<file path="src/rtl/diag_block_engine.sv">
// Diagnostics command engine between the SPI slave byte port and the shadow RAM:
// HALT/RESUME/config reply, ranged read/write with group parity, retransmit and CRC32.
module diag_block_engine #(
    parameter int ADDR_WIDTH   = 16,
    parameter int PARITY_GROUP = 8,
    parameter int CONFIG_WIDTH = 4
) (
    input  logic                    fpga_clk,
    input  logic                    fpga_reset,
    input  logic                    rx_dv,
    input  logic [7:0]              rx_byte,
    output logic                    tx_dv,
    output logic [7:0]              tx_byte,
    output logic                    halt,
    output logic [ADDR_WIDTH-1:0]   address,
    input  logic [7:0]              data_in,
    output logic [7:0]              data_out,
    output logic                    we,
    output logic                    cs,
    input  logic [CONFIG_WIDTH-1:0] configuration,
    output logic                    busy,
    output logic                    error
);
    localparam int AB = ADDR_WIDTH / 8;
    localparam int HW = 2 * ADDR_WIDTH;
    localparam int GW = $clog2(PARITY_GROUP);

    typedef enum logic [4:0] {
        ST_STARTUP, ST_RUN, ST_CFG_WAIT, ST_HALTED, ST_HDR,
        ST_DUMMY, ST_RD_WAIT, ST_RD_PREP, ST_RD_SEND, ST_PAR_WAIT, ST_PAR_SEND, ST_REPLY_WAIT,
        ST_WR_IDLE, ST_WR_STB, ST_WR_ADV, ST_WR_TAIL, ST_CRC_LOAD, ST_CRC_WAIT
    } state_t;

    state_t                  state, state_next;
    logic [CONFIG_WIDTH-1:0] cfg;
    logic                    op_write;
    logic [HW-9:0]           hdr_sr;
    logic [2:0]              hdr_cnt;
    logic [ADDR_WIDTH:0]     remaining, grp_rem;
    logic [ADDR_WIDTH-1:0]   grp_start;
    logic [31:0]             crc, crc_snap;
    logic [GW-1:0]           grp_cnt;
    logic [7:0]              parity;
    logic [2:0]              crc_idx;
    logic                    skid_valid;
    logic [7:0]              skid_byte;

    logic [HW-1:0]           hdr_full_s;
    logic [ADDR_WIDTH:0]     len_s;
    logic                    hdr_last_s, grp_last_s, wr_take_s;
    logic [7:0]              wr_byte_s;

    // Reflected CRC32 (0xEDB88320), one byte per call, no final XOR
    function automatic logic [31:0] crc_step(input logic [31:0] crc_in, input logic [7:0] d);
        logic [31:0] c;
        c = crc_in ^ {24'h000000, d};
        for (int i = 0; i < 8; i++) begin
            c = c[0] ? ((c >> 1) ^ 32'hEDB8_8320) : (c >> 1);
        end
        return c;
    endfunction

    // Header assembly, group bookkeeping and write-byte source selection
    always_comb begin
        hdr_full_s = {hdr_sr, rx_byte};
        hdr_last_s = rx_dv && (hdr_cnt == 3'(2 * AB - 1));
        if (hdr_full_s[ADDR_WIDTH-1:0] == '0) begin
            len_s = {1'b1, {ADDR_WIDTH{1'b0}}};
        end else begin
            len_s = {1'b0, hdr_full_s[ADDR_WIDTH-1:0]};
        end
        grp_last_s = (grp_cnt == GW'(PARITY_GROUP - 1)) || (remaining == (ADDR_WIDTH + 1)'(1));
        wr_take_s  = skid_valid || rx_dv;
        wr_byte_s  = skid_valid ? skid_byte : rx_byte;
    end

    // State register
    always_ff @(posedge fpga_clk) begin
        if (!fpga_reset) begin
            state <= ST_STARTUP;
        end else begin
            state <= state_next;
        end
    end

    // Next-state decode
    always_comb begin
        state_next = state;
        case (state)
            ST_STARTUP:    state_next = ST_RUN;
            ST_RUN: begin
                if (rx_dv && rx_byte == 8'hAA) begin
                    state_next = ST_HALTED;
                end else if (rx_dv && rx_byte == 8'h77) begin
                    state_next = ST_CFG_WAIT;
                end else begin
                    state_next = ST_RUN;
                end
            end
            ST_CFG_WAIT:   state_next = rx_dv ? ST_RUN : ST_CFG_WAIT;
            ST_HALTED: begin
                if (rx_dv) begin
                    case (rx_byte)
                        8'h55:        state_next = ST_RUN;
                        8'h66, 8'h99: state_next = ST_HDR;
                        default:      state_next = ST_HALTED;
                    endcase
                end else begin
                    state_next = ST_HALTED;
                end
            end
            ST_HDR:        state_next = hdr_last_s ? (op_write ? ST_WR_IDLE : ST_DUMMY) : ST_HDR;
            ST_DUMMY:      state_next = ST_RD_WAIT;
            ST_RD_WAIT:    state_next = rx_dv ? ST_RD_SEND : ST_RD_WAIT;
            ST_RD_PREP:    state_next = ST_RD_SEND;
            ST_RD_SEND:    state_next = grp_last_s ? ST_PAR_WAIT : ST_RD_WAIT;
            ST_PAR_WAIT:   state_next = rx_dv ? ST_PAR_SEND : ST_PAR_WAIT;
            ST_PAR_SEND:   state_next = ST_REPLY_WAIT;
            ST_REPLY_WAIT: begin
                if (rx_dv) begin
                    state_next = (rx_byte != 8'h22 && remaining == '0) ? ST_CRC_LOAD : ST_RD_PREP;
                end else begin
                    state_next = ST_REPLY_WAIT;
                end
            end
            ST_WR_IDLE:    state_next = wr_take_s ? ST_WR_STB : ST_WR_IDLE;
            ST_WR_STB:     state_next = ST_WR_ADV;
            ST_WR_ADV:     state_next = (remaining == (ADDR_WIDTH + 1)'(1)) ? ST_WR_TAIL : ST_WR_IDLE;
            ST_WR_TAIL:    state_next = wr_take_s ? ST_CRC_LOAD : ST_WR_TAIL;
            ST_CRC_LOAD:   state_next = ST_CRC_WAIT;
            ST_CRC_WAIT:   state_next = rx_dv ? ((crc_idx == 3'd4) ? ST_HALTED : ST_CRC_LOAD) : ST_CRC_WAIT;
            default:       state_next = ST_STARTUP;
        endcase
    end

    // Datapath and registered outputs
    always_ff @(posedge fpga_clk) begin
        if (!fpga_reset) begin
            tx_dv <= 1'b0; tx_byte <= 8'h00; halt <= 1'b0; address <= '0;
            data_out <= 8'h00; we <= 1'b0; cs <= 1'b0; busy <= 1'b0; error <= 1'b0;
            cfg <= '0; op_write <= 1'b0; hdr_sr <= '0; hdr_cnt <= 3'd0;
            remaining <= '0; grp_rem <= '0; grp_start <= '0; crc <= 32'h0; crc_snap <= 32'h0;
            grp_cnt <= '0; parity <= 8'h00; crc_idx <= 3'd0;
        end else begin
            tx_dv <= 1'b0;
            we    <= 1'b0;
            busy  <= (state_next != ST_RUN) && (state_next != ST_HALTED);
            case (state)
                ST_STARTUP: cfg <= configuration;
                ST_RUN: begin
                    if (rx_dv && rx_byte == 8'hAA) begin
                        halt <= 1'b1;
                    end else if (rx_dv && rx_byte == 8'h77) begin
                        tx_byte <= 8'(cfg);
                        tx_dv   <= 1'b1;
                    end
                end
                ST_HALTED: begin
                    if (rx_dv) begin
                        case (rx_byte)
                            8'h55:   begin halt <= 1'b0; error <= 1'b0; end
                            8'h66:   begin op_write <= 1'b0; hdr_cnt <= 3'd0; end
                            8'h99:   begin op_write <= 1'b1; hdr_cnt <= 3'd0; end
                            default: error <= 1'b1;
                        endcase
                    end
                end
                ST_HDR: begin
                    if (rx_dv) begin
                        hdr_sr  <= hdr_full_s[HW-9:0];
                        hdr_cnt <= hdr_cnt + 3'd1;
                    end
                    if (hdr_last_s) begin
                        cs        <= 1'b1;
                        address   <= hdr_full_s[HW-1:ADDR_WIDTH];
                        grp_start <= hdr_full_s[HW-1:ADDR_WIDTH];
                        remaining <= len_s;
                        grp_rem   <= len_s;
                        crc       <= 32'h0;
                        crc_snap  <= 32'h0;
                        grp_cnt   <= '0;
                        parity    <= 8'h00;
                        crc_idx   <= 3'd0;
                    end
                end
                ST_DUMMY: begin
                    tx_byte <= 8'h00;
                    tx_dv   <= 1'b1;
                end
                ST_RD_SEND: begin
                    tx_byte   <= data_in;
                    tx_dv     <= 1'b1;
                    crc       <= crc_step(crc, data_in);
                    parity    <= parity ^ data_in;
                    address   <= address + ADDR_WIDTH'(1);
                    remaining <= remaining - (ADDR_WIDTH + 1)'(1);
                    grp_cnt   <= grp_last_s ? '0 : grp_cnt + GW'(1);
                end
                ST_PAR_SEND: begin
                    tx_byte <= parity;
                    tx_dv   <= 1'b1;
                end
                ST_REPLY_WAIT: begin
                    if (rx_dv) begin
                        parity <= 8'h00;
                        // 0x22 rolls the whole group back, including its CRC contribution
                        if (rx_byte == 8'h22) begin
                            address   <= grp_start;
                            crc       <= crc_snap;
                            remaining <= grp_rem;
                        end else begin
                            grp_start <= address;
                            crc_snap  <= crc;
                            grp_rem   <= remaining;
                        end
                    end
                end
                ST_WR_IDLE: begin
                    if (wr_take_s) begin
                        data_out <= wr_byte_s;
                        tx_byte  <= wr_byte_s;
                        tx_dv    <= 1'b1;
                        crc      <= crc_step(crc, wr_byte_s);
                    end
                end
                ST_WR_STB: we <= 1'b1;
                ST_WR_ADV: begin
                    address   <= address + ADDR_WIDTH'(1);
                    remaining <= remaining - (ADDR_WIDTH + 1)'(1);
                end
                ST_CRC_LOAD: begin
                    case (crc_idx)
                        3'd0:    tx_byte <= crc[31:24];
                        3'd1:    tx_byte <= crc[23:16];
                        3'd2:    tx_byte <= crc[15:8];
                        default: tx_byte <= crc[7:0];
                    endcase
                    tx_dv   <= 1'b1;
                    crc_idx <= crc_idx + 3'd1;
                end
                ST_CRC_WAIT: begin
                    if (rx_dv && crc_idx == 3'd4) begin
                        cs <= 1'b0;
                    end
                end
                default: ;
            endcase
        end
    end

    // One-deep skid: holds a byte that lands while a write cycle is still in progress
    always_ff @(posedge fpga_clk) begin
        if (!fpga_reset) begin
            skid_valid <= 1'b0;
            skid_byte  <= 8'h00;
        end else if (state == ST_WR_IDLE || state == ST_WR_TAIL) begin
            skid_valid <= skid_valid && rx_dv;
            if (skid_valid && rx_dv) begin
                skid_byte <= rx_byte;
            end
        end else if (state == ST_WR_STB || state == ST_WR_ADV) begin
            if (rx_dv) begin
                skid_valid <= 1'b1;
                skid_byte  <= rx_byte;
            end
        end else begin
            skid_valid <= 1'b0;
        end
    end
endmodule

</file>
<file path="config.mk">
export PLATFORM = ihp-sg13g2
export DESIGN_NAME = diag_block_engine
export DESIGN_NICKNAME = d
export VERILOG_FILES = /design/src/rtl/diag_block_engine.sv
export SDC_FILE = /design/constraint.sdc
export NUM_CORES = 1
export LEC_CHECK = 0
export BUFFER_PORTS_ARGS = -buffer_cell sg13g2_buf_2
export CAP_MARGIN = 25
export CELL_PAD_IN_SITES_DETAIL_PLACEMENT = 1
export CELL_PAD_IN_SITES_GLOBAL_PLACEMENT = 2
export CORE_MARGIN = 25
export CORE_UTILIZATION = 37
export DETAILED_ROUTE_END_ITERATION = 6
export HOLD_SLACK_MARGIN = 0.15
export PLACE_DENSITY_LB_ADDON = 0.25
export SKIP_LAST_GASP = 1
export SYNTH_ARGS = -nofsm -noshare
export SYNTH_HDL_FRONTEND = slang
export SYNTH_SLANG_ARGS = --single-unit
</file>
<file path="constraint.sdc">
create_clock -name fpga_clk -period 1.6 [get_ports fpga_clk]
set_input_delay 0.08 -clock fpga_clk [delete_from_list [all_inputs] [get_ports fpga_clk]]
set_output_delay 0.08 -clock fpga_clk [all_outputs]
set_load 0.005 [all_outputs]
</file>
== Word-level counts from Yosys, hierarchy flattened ==
Cells that the tools add are included.
Cells by class
  $add $sub $neg: 5
  $mul: 0
  div/mod/pow operators: 0
  $lt $le $gt $ge: 0
  equality and inequality tests: 45
  shift-type cells: 0
  mux-type cells: 89
  bitwise operators: 20
  reductions and logical operators: 46
Operators with widths (count)
  32-bit 2-to-1 mux: 20
  13-bit NOT with 14-bit output: 16
  32-bit case mux with 4 select lines: 1
  5-bit case mux with 18 select lines: 1
  8-bit 2-to-1 mux: 10
  17-bit 2-to-1 mux: 4
  32-bit case mux with 2 select lines: 1
  32-bit by 8-bit XOR with 32-bit output: 2
  17-bit case mux with 3 select lines: 1
  16-bit 2-to-1 mux: 3
  16-bit case mux with 3 select lines: 1
  8-bit case mux with 3 select lines: 2
  8-bit case mux with 6 select lines: 1
  5-bit by 4-bit == test with 1-bit output, second input constant: 8
  5-bit 2-to-1 mux: 7
  17-bit case mux with 2 select lines: 1
  16-bit case mux with 2 select lines: 1
  8-bit by 7-bit == test with 1-bit output, second input constant: 3
  3-bit case mux with 2 select lines: 4
  3-bit AND reduction: 7
  5-bit by 3-bit == test with 1-bit output, second input constant: 4
  2-bit != test, second input constant: 10
  2-bit nonzero test: 9
  17-bit by 1-bit == test with 1-bit output, second input constant: 1
  37 further kinds: 87
Word-level totals
  bits in registers: 212
  latch bits: 0
  bits in writable memories: 0
  bits in read-only memories: 0
  input bits: 23
  output and inout port bits: 38
  logic and storage cells: 229
  memories kept: 0

== Longest topological paths before layout ==
  depth after elaboration: 20
  mapped depth: 13
  mapped depth without buffers: 7

== Least setup slack after synthesis ==
OpenSTA, ideal clock, no wires.
  path type: reg2reg
  start point: reg skid_valid
  end point: reg crc[19]
  library setup time: 0.122 ns
  arrival time: 1.536 ns
  data required time: 1.478 ns
  setup slack: -0.058 ns
  stages on the path, launching flop included: 10
  buffers on the path: 2
  period minus slack after synthesis: 1.658 ns
  path through: dfrbpq_1 -> buf_8 -> mux2_2 -> buf_8 -> xnor2_1 -> xor2_1 -> xor2_1 -> xnor2_1 -> mux2_2 -> a21oi_2
Between the ends
  word-level cells in the longest chain between the ends: 17
  elaborated cells between the ends (all ways): 22
  classes of those cells: eq/ne (1); mux (11); bitwise (8); reduce/logical (2)
Ends and longest elaborated chain
  start, declared: line 45  | logic skid_valid;
  start signal, assigned: line 257  | skid_valid <= skid_valid && rx_dv;
  8-bit 2-to-1 mux: line 74  | wr_byte_s = skid_valid ? skid_byte : rx_byte;
  32-bit by 8-bit XOR with 32-bit output: line 56  | c = crc_in ^ {24'h000000, d};
  32-bit 2-to-1 mux (2 in series): line 58  | c = c[0] ? ((c >> 1) ^ 32'hEDB8_8320) : (c >> 1);
  13-bit NOT with 14-bit output (no line)
  32-bit 2-to-1 mux: line 58
  13-bit NOT with 14-bit output (no line)
  32-bit 2-to-1 mux (2 in series): line 58
  13-bit NOT with 14-bit output (no line)
  32-bit 2-to-1 mux: line 58
  13-bit NOT with 14-bit output (no line)
  32-bit 2-to-1 mux: line 58
  13-bit NOT with 14-bit output (no line)
  32-bit 2-to-1 mux: line 58
  32-bit 2-to-1 mux: line 219  | if (wr_take_s) begin
  32-bit case mux with 4 select lines: line 148  | case (state)
  end signal, assigned: line 193  | crc <= crc_step(crc, data_in);
  end signal, assigned: line 209  | crc <= crc_snap;
  end signal, assigned: line 223  | crc <= crc_step(crc, wr_byte_s);
  end, declared: line 41  | logic [31:0] crc, crc_snap;
Parallel ways exist; a longest one is shown, timed or not. The select of a mux whose other input is x is not followed.
A chain may end at the register's enable or synchronous reset.

== Final worst setup path ==
Ends and elaborated chain as after synthesis.

==> results.json <==
{
  "die_height_um": 314,
  "area_growth_pct": 23.8,
  "vias": 13700,
  "peakVddDrop_mv": 21.4,
  "yosysTopAreaCellShare_pct": 40.4,
  "gp_congestion": 0.478,
  "globalRouteTotalUtil_pct": 9.21,
  "num_rows": 69,
  "p_leak_nw": 2260,
  "worst_pin_slew_ns": 0.349,
  "maxCapViolations": 0,
  "wl_metal3_mm": 29.9,
  "core_region_area_sq_um": 68600,
  "utilization_pct": 46.4,
  "netlist_area_sq_um": 25700,
  "io_pins": 61,
  "cts_sinks": 212,
  "maxSlewHeadroom_pct": 86.1,
  "n_tap_cell": 0,
  "post-route-min-period_ns": 1.69,
  "drt-metal2-wl_mm": 38.7,
  "setup_viol": 11,
  "netlist.top_cell.by_area": "dfrbpq_1",
  "start_util_pct": 37.5,
  "critPathArrivalTime_ns": 1.89,
  "ys_seq_elements": 212,
  "diodes": 0,
  "powerDensity_nw_per_um2": 390,
  "cts_buffers": 32,
  "worstPathRequired_ns": 1.81,
  "seq_area_frac_synth_pct": 40.4,
  "dp.cells": 2158,
  "final_cells": 2255,
  "rsz0062_at_grt": "yes",
  "start_kind": "flip-flop",
  "ys.flop_type": "dfrbpq_1",
  "dieArea_sq_um": 98300,
  "drtIter0Drc": 842,
  "cts_tree": "built",
  "avgRoutedWirePerCell_um": 31.2,
  "ys_top_cells_by_area": "dfrbpq_1 40%, o21ai_1 6.0%, xnor2_1 5.5%",
  "report.final.slew_viol_count": 0,
  "timing.hold.ws_ns": 0.185,
  "grt_pass1_wl_mm": 106,
  "grt_max_degree": 9,
  "cts-root-buf": "buf_8",
  "synthDistinctLibCells": 35,
  "io_buffers": 60,
  "first_pass_iters": 4,
  "crit_fanout": 8,
  "clk_pin_slew_ns": 0.03,
  "end_kind": "flip-flop",
  "grt.overflow.total": 0,
  "final_nets": 2278,
  "wl_metal4_mm": 1.87,
  "fin_crit_sh_pct": 105,
  "via_per_inst": 6.07,
  "postSynthCellCount": 1769,
  "final_layout_size_suffix_gt1_share_pct": 13.2,
  "drc": 0,
  "fmax_mhz": 593,
  "avgSynthCellArea_sq_um": 14.5,
  "hpwl_mm": 55.7,
  "postRouteWirelength_mm": 70.4,
  "fp.dieW_um": 314,
  "finClkSkew_ns": 0.0114,
  "setup_ws_ns": -0.0865,
  "ant_nets": 0,
  "yosys_warnings": 1,
  "hold_viol_final": 0,
  "cts_max_path_buffers": 3,
  "grt_antenna_before_repair": 0,
  "critPathKind": "flip-flop to flip-flop",
  "htreeDepth": 2,
  "insertion_delay_ns": 0.33,
  "hold_class": "primary input to flip-flop",
  "grt_pass1_vias": 14300,
  "drv_fanout": 0,
  "status": "complete, but fails checks",
  "violations": "negative setup slack"
}
==> what timing repair did <==
action                                  CTS  global route
gates resized for setup                  14            71
setup buffers                            18            28
hold buffers                             22             0
endpoints found under the setup margin  113           162
endpoints found under the hold margin    36             0
pin swaps                                17            57
==> flip-flops by register name, indices dropped and copies added (netlist names) <==
name and count:
busy 1, grp_rem 17, skid_valid 1, cs 1, cfg 4, tx_byte 8, grp_cnt 3, data_out 8
error 1, hdr_cnt 3, crc 32, skid_byte 8, we 1, grp_start 16, address 16, hdr_sr 24
parity 8, crc_idx 3, state 5, tx_dv 1, op_write 1, halt 1, remaining 17, crc_snap 32
==> critical path, cell delays in order, from the launching register on <==
cell	delay [ns]
dfrbpq_2	0.19
buf_8	0.09
mux2_2	0.20
xnor2_1	0.14
xor2_1	0.23
xor2_1	0.21
xnor2_1	0.14
buf_2	0.12
mux2_2	0.19
a21oi_2	0.06
==> report_power, final <==
group / switching (W) / internal (W)
registers: 0.00000402 / 0.00719
logic: 0.000479 / 0.000340
clock network: 0.00164 / 0.00276
==> cells by family (layout without fill, tap and decap cells) <==
| group | count (synthesis) | after routing | synth area share, % |
|---|---|---|---|
| compound gates | 473 | 473 | 19.2 |
| xor+xnor | 146 | 146 | 8.25 |
| buf+inv | 307 | 582 | 9.18 |
| flops | 212 | 212 | 40.4 |
| mux | 61 | 61 | 4.33 |
| other cells | 1 | 212 | 0.0282 |
| simple gates | 569 | 569 | 18.6 |
==> worst paths after layout <==
path	from	end	slack (ns)	depth (start not counted)
max	skid_valid$_SDFFE_PN0P_	crc[19]$_SDFFE_PN0P_	-0.09	9
min	rx_byte[5]	remaining[5]$_SDFFE_PN0P_	0.19	5
max reg2reg	skid_valid$_SDFFE_PN0P_	crc[19]$_SDFFE_PN0P_	-0.09	9
min reg2reg	halt$_SDFFE_PN0P_	halt$_SDFFE_PN0P_	0.29	2
==> cells in the final DEF, fill, tap and decap left out, types with 39 or more instances in the layout <==
cell        n
a221oi_1   89
mux2_1     57
o21ai_1   171
a21oi_1   137
nand2_1   165
nor3_1     39
dfrbpq_1  207
buf_8      47
nand2b_1   49
xor2_1     48
tiehi     212
buf_2     139
inv_1      57
nor2_1    122
buf_1     249
xnor2_1    98
a22oi_1    55
and2_1     67
==> through the flow <==
step	TNS (ns)	area (sq um)	setup slack, ns	power (W)
final	-0.367	31800	-0.0865	0.0124
after global routing	-1.73	31800	-0.148	0.0127
after CTS	-0.0534	31300	-0.0319	0.0124
after detailed placement	-5.08	29400	-0.219	0.00796
after global placement	-1.76	29400	-0.125	0.00795
after floorplan	-0.0576	27200	-0.0576	0.00773
==> synthesized netlist by cell type (45+ instances only) <==
library cell,n
a21oi_1,141
a221oi_1,89
a22oi_1,55
and2_1,67
buf_1,169
buf_2,72
dfrbpq_1,212
inv_1,57
mux2_1,58
nand2_1,168
nand2b_1,50
nor2_1,129
nor3_1,45
o21ai_1,171
xnor2_1,98
xor2_1,48
==> final cells by class <==
| type | instances | area, sq um |
|---|---|---|
| clock buffers | 33 | 1390 |
| repair buffers | 490 | 5060 |
| inverters | 58 | 318 |
| multi-input cells | 1249 | 13100 |
| flip-flops and latches | 212 | 10400 |
| clock inverters | 1 | 10.9 |
| fillers | 4875 | 36800 |
| tie cells | 212 | 1540 |
==> metal layers <==
layer,global-route usage [%],vias to the layer above,share of wire [%]
Metal1,-,6965,-
Metal5,0,-,0.011
Metal4,0.121,2,2.6
Metal3,14.2,269,42
Metal2,23.4,6444,55
Note: power is estimated with default switching activity, not from simulation.
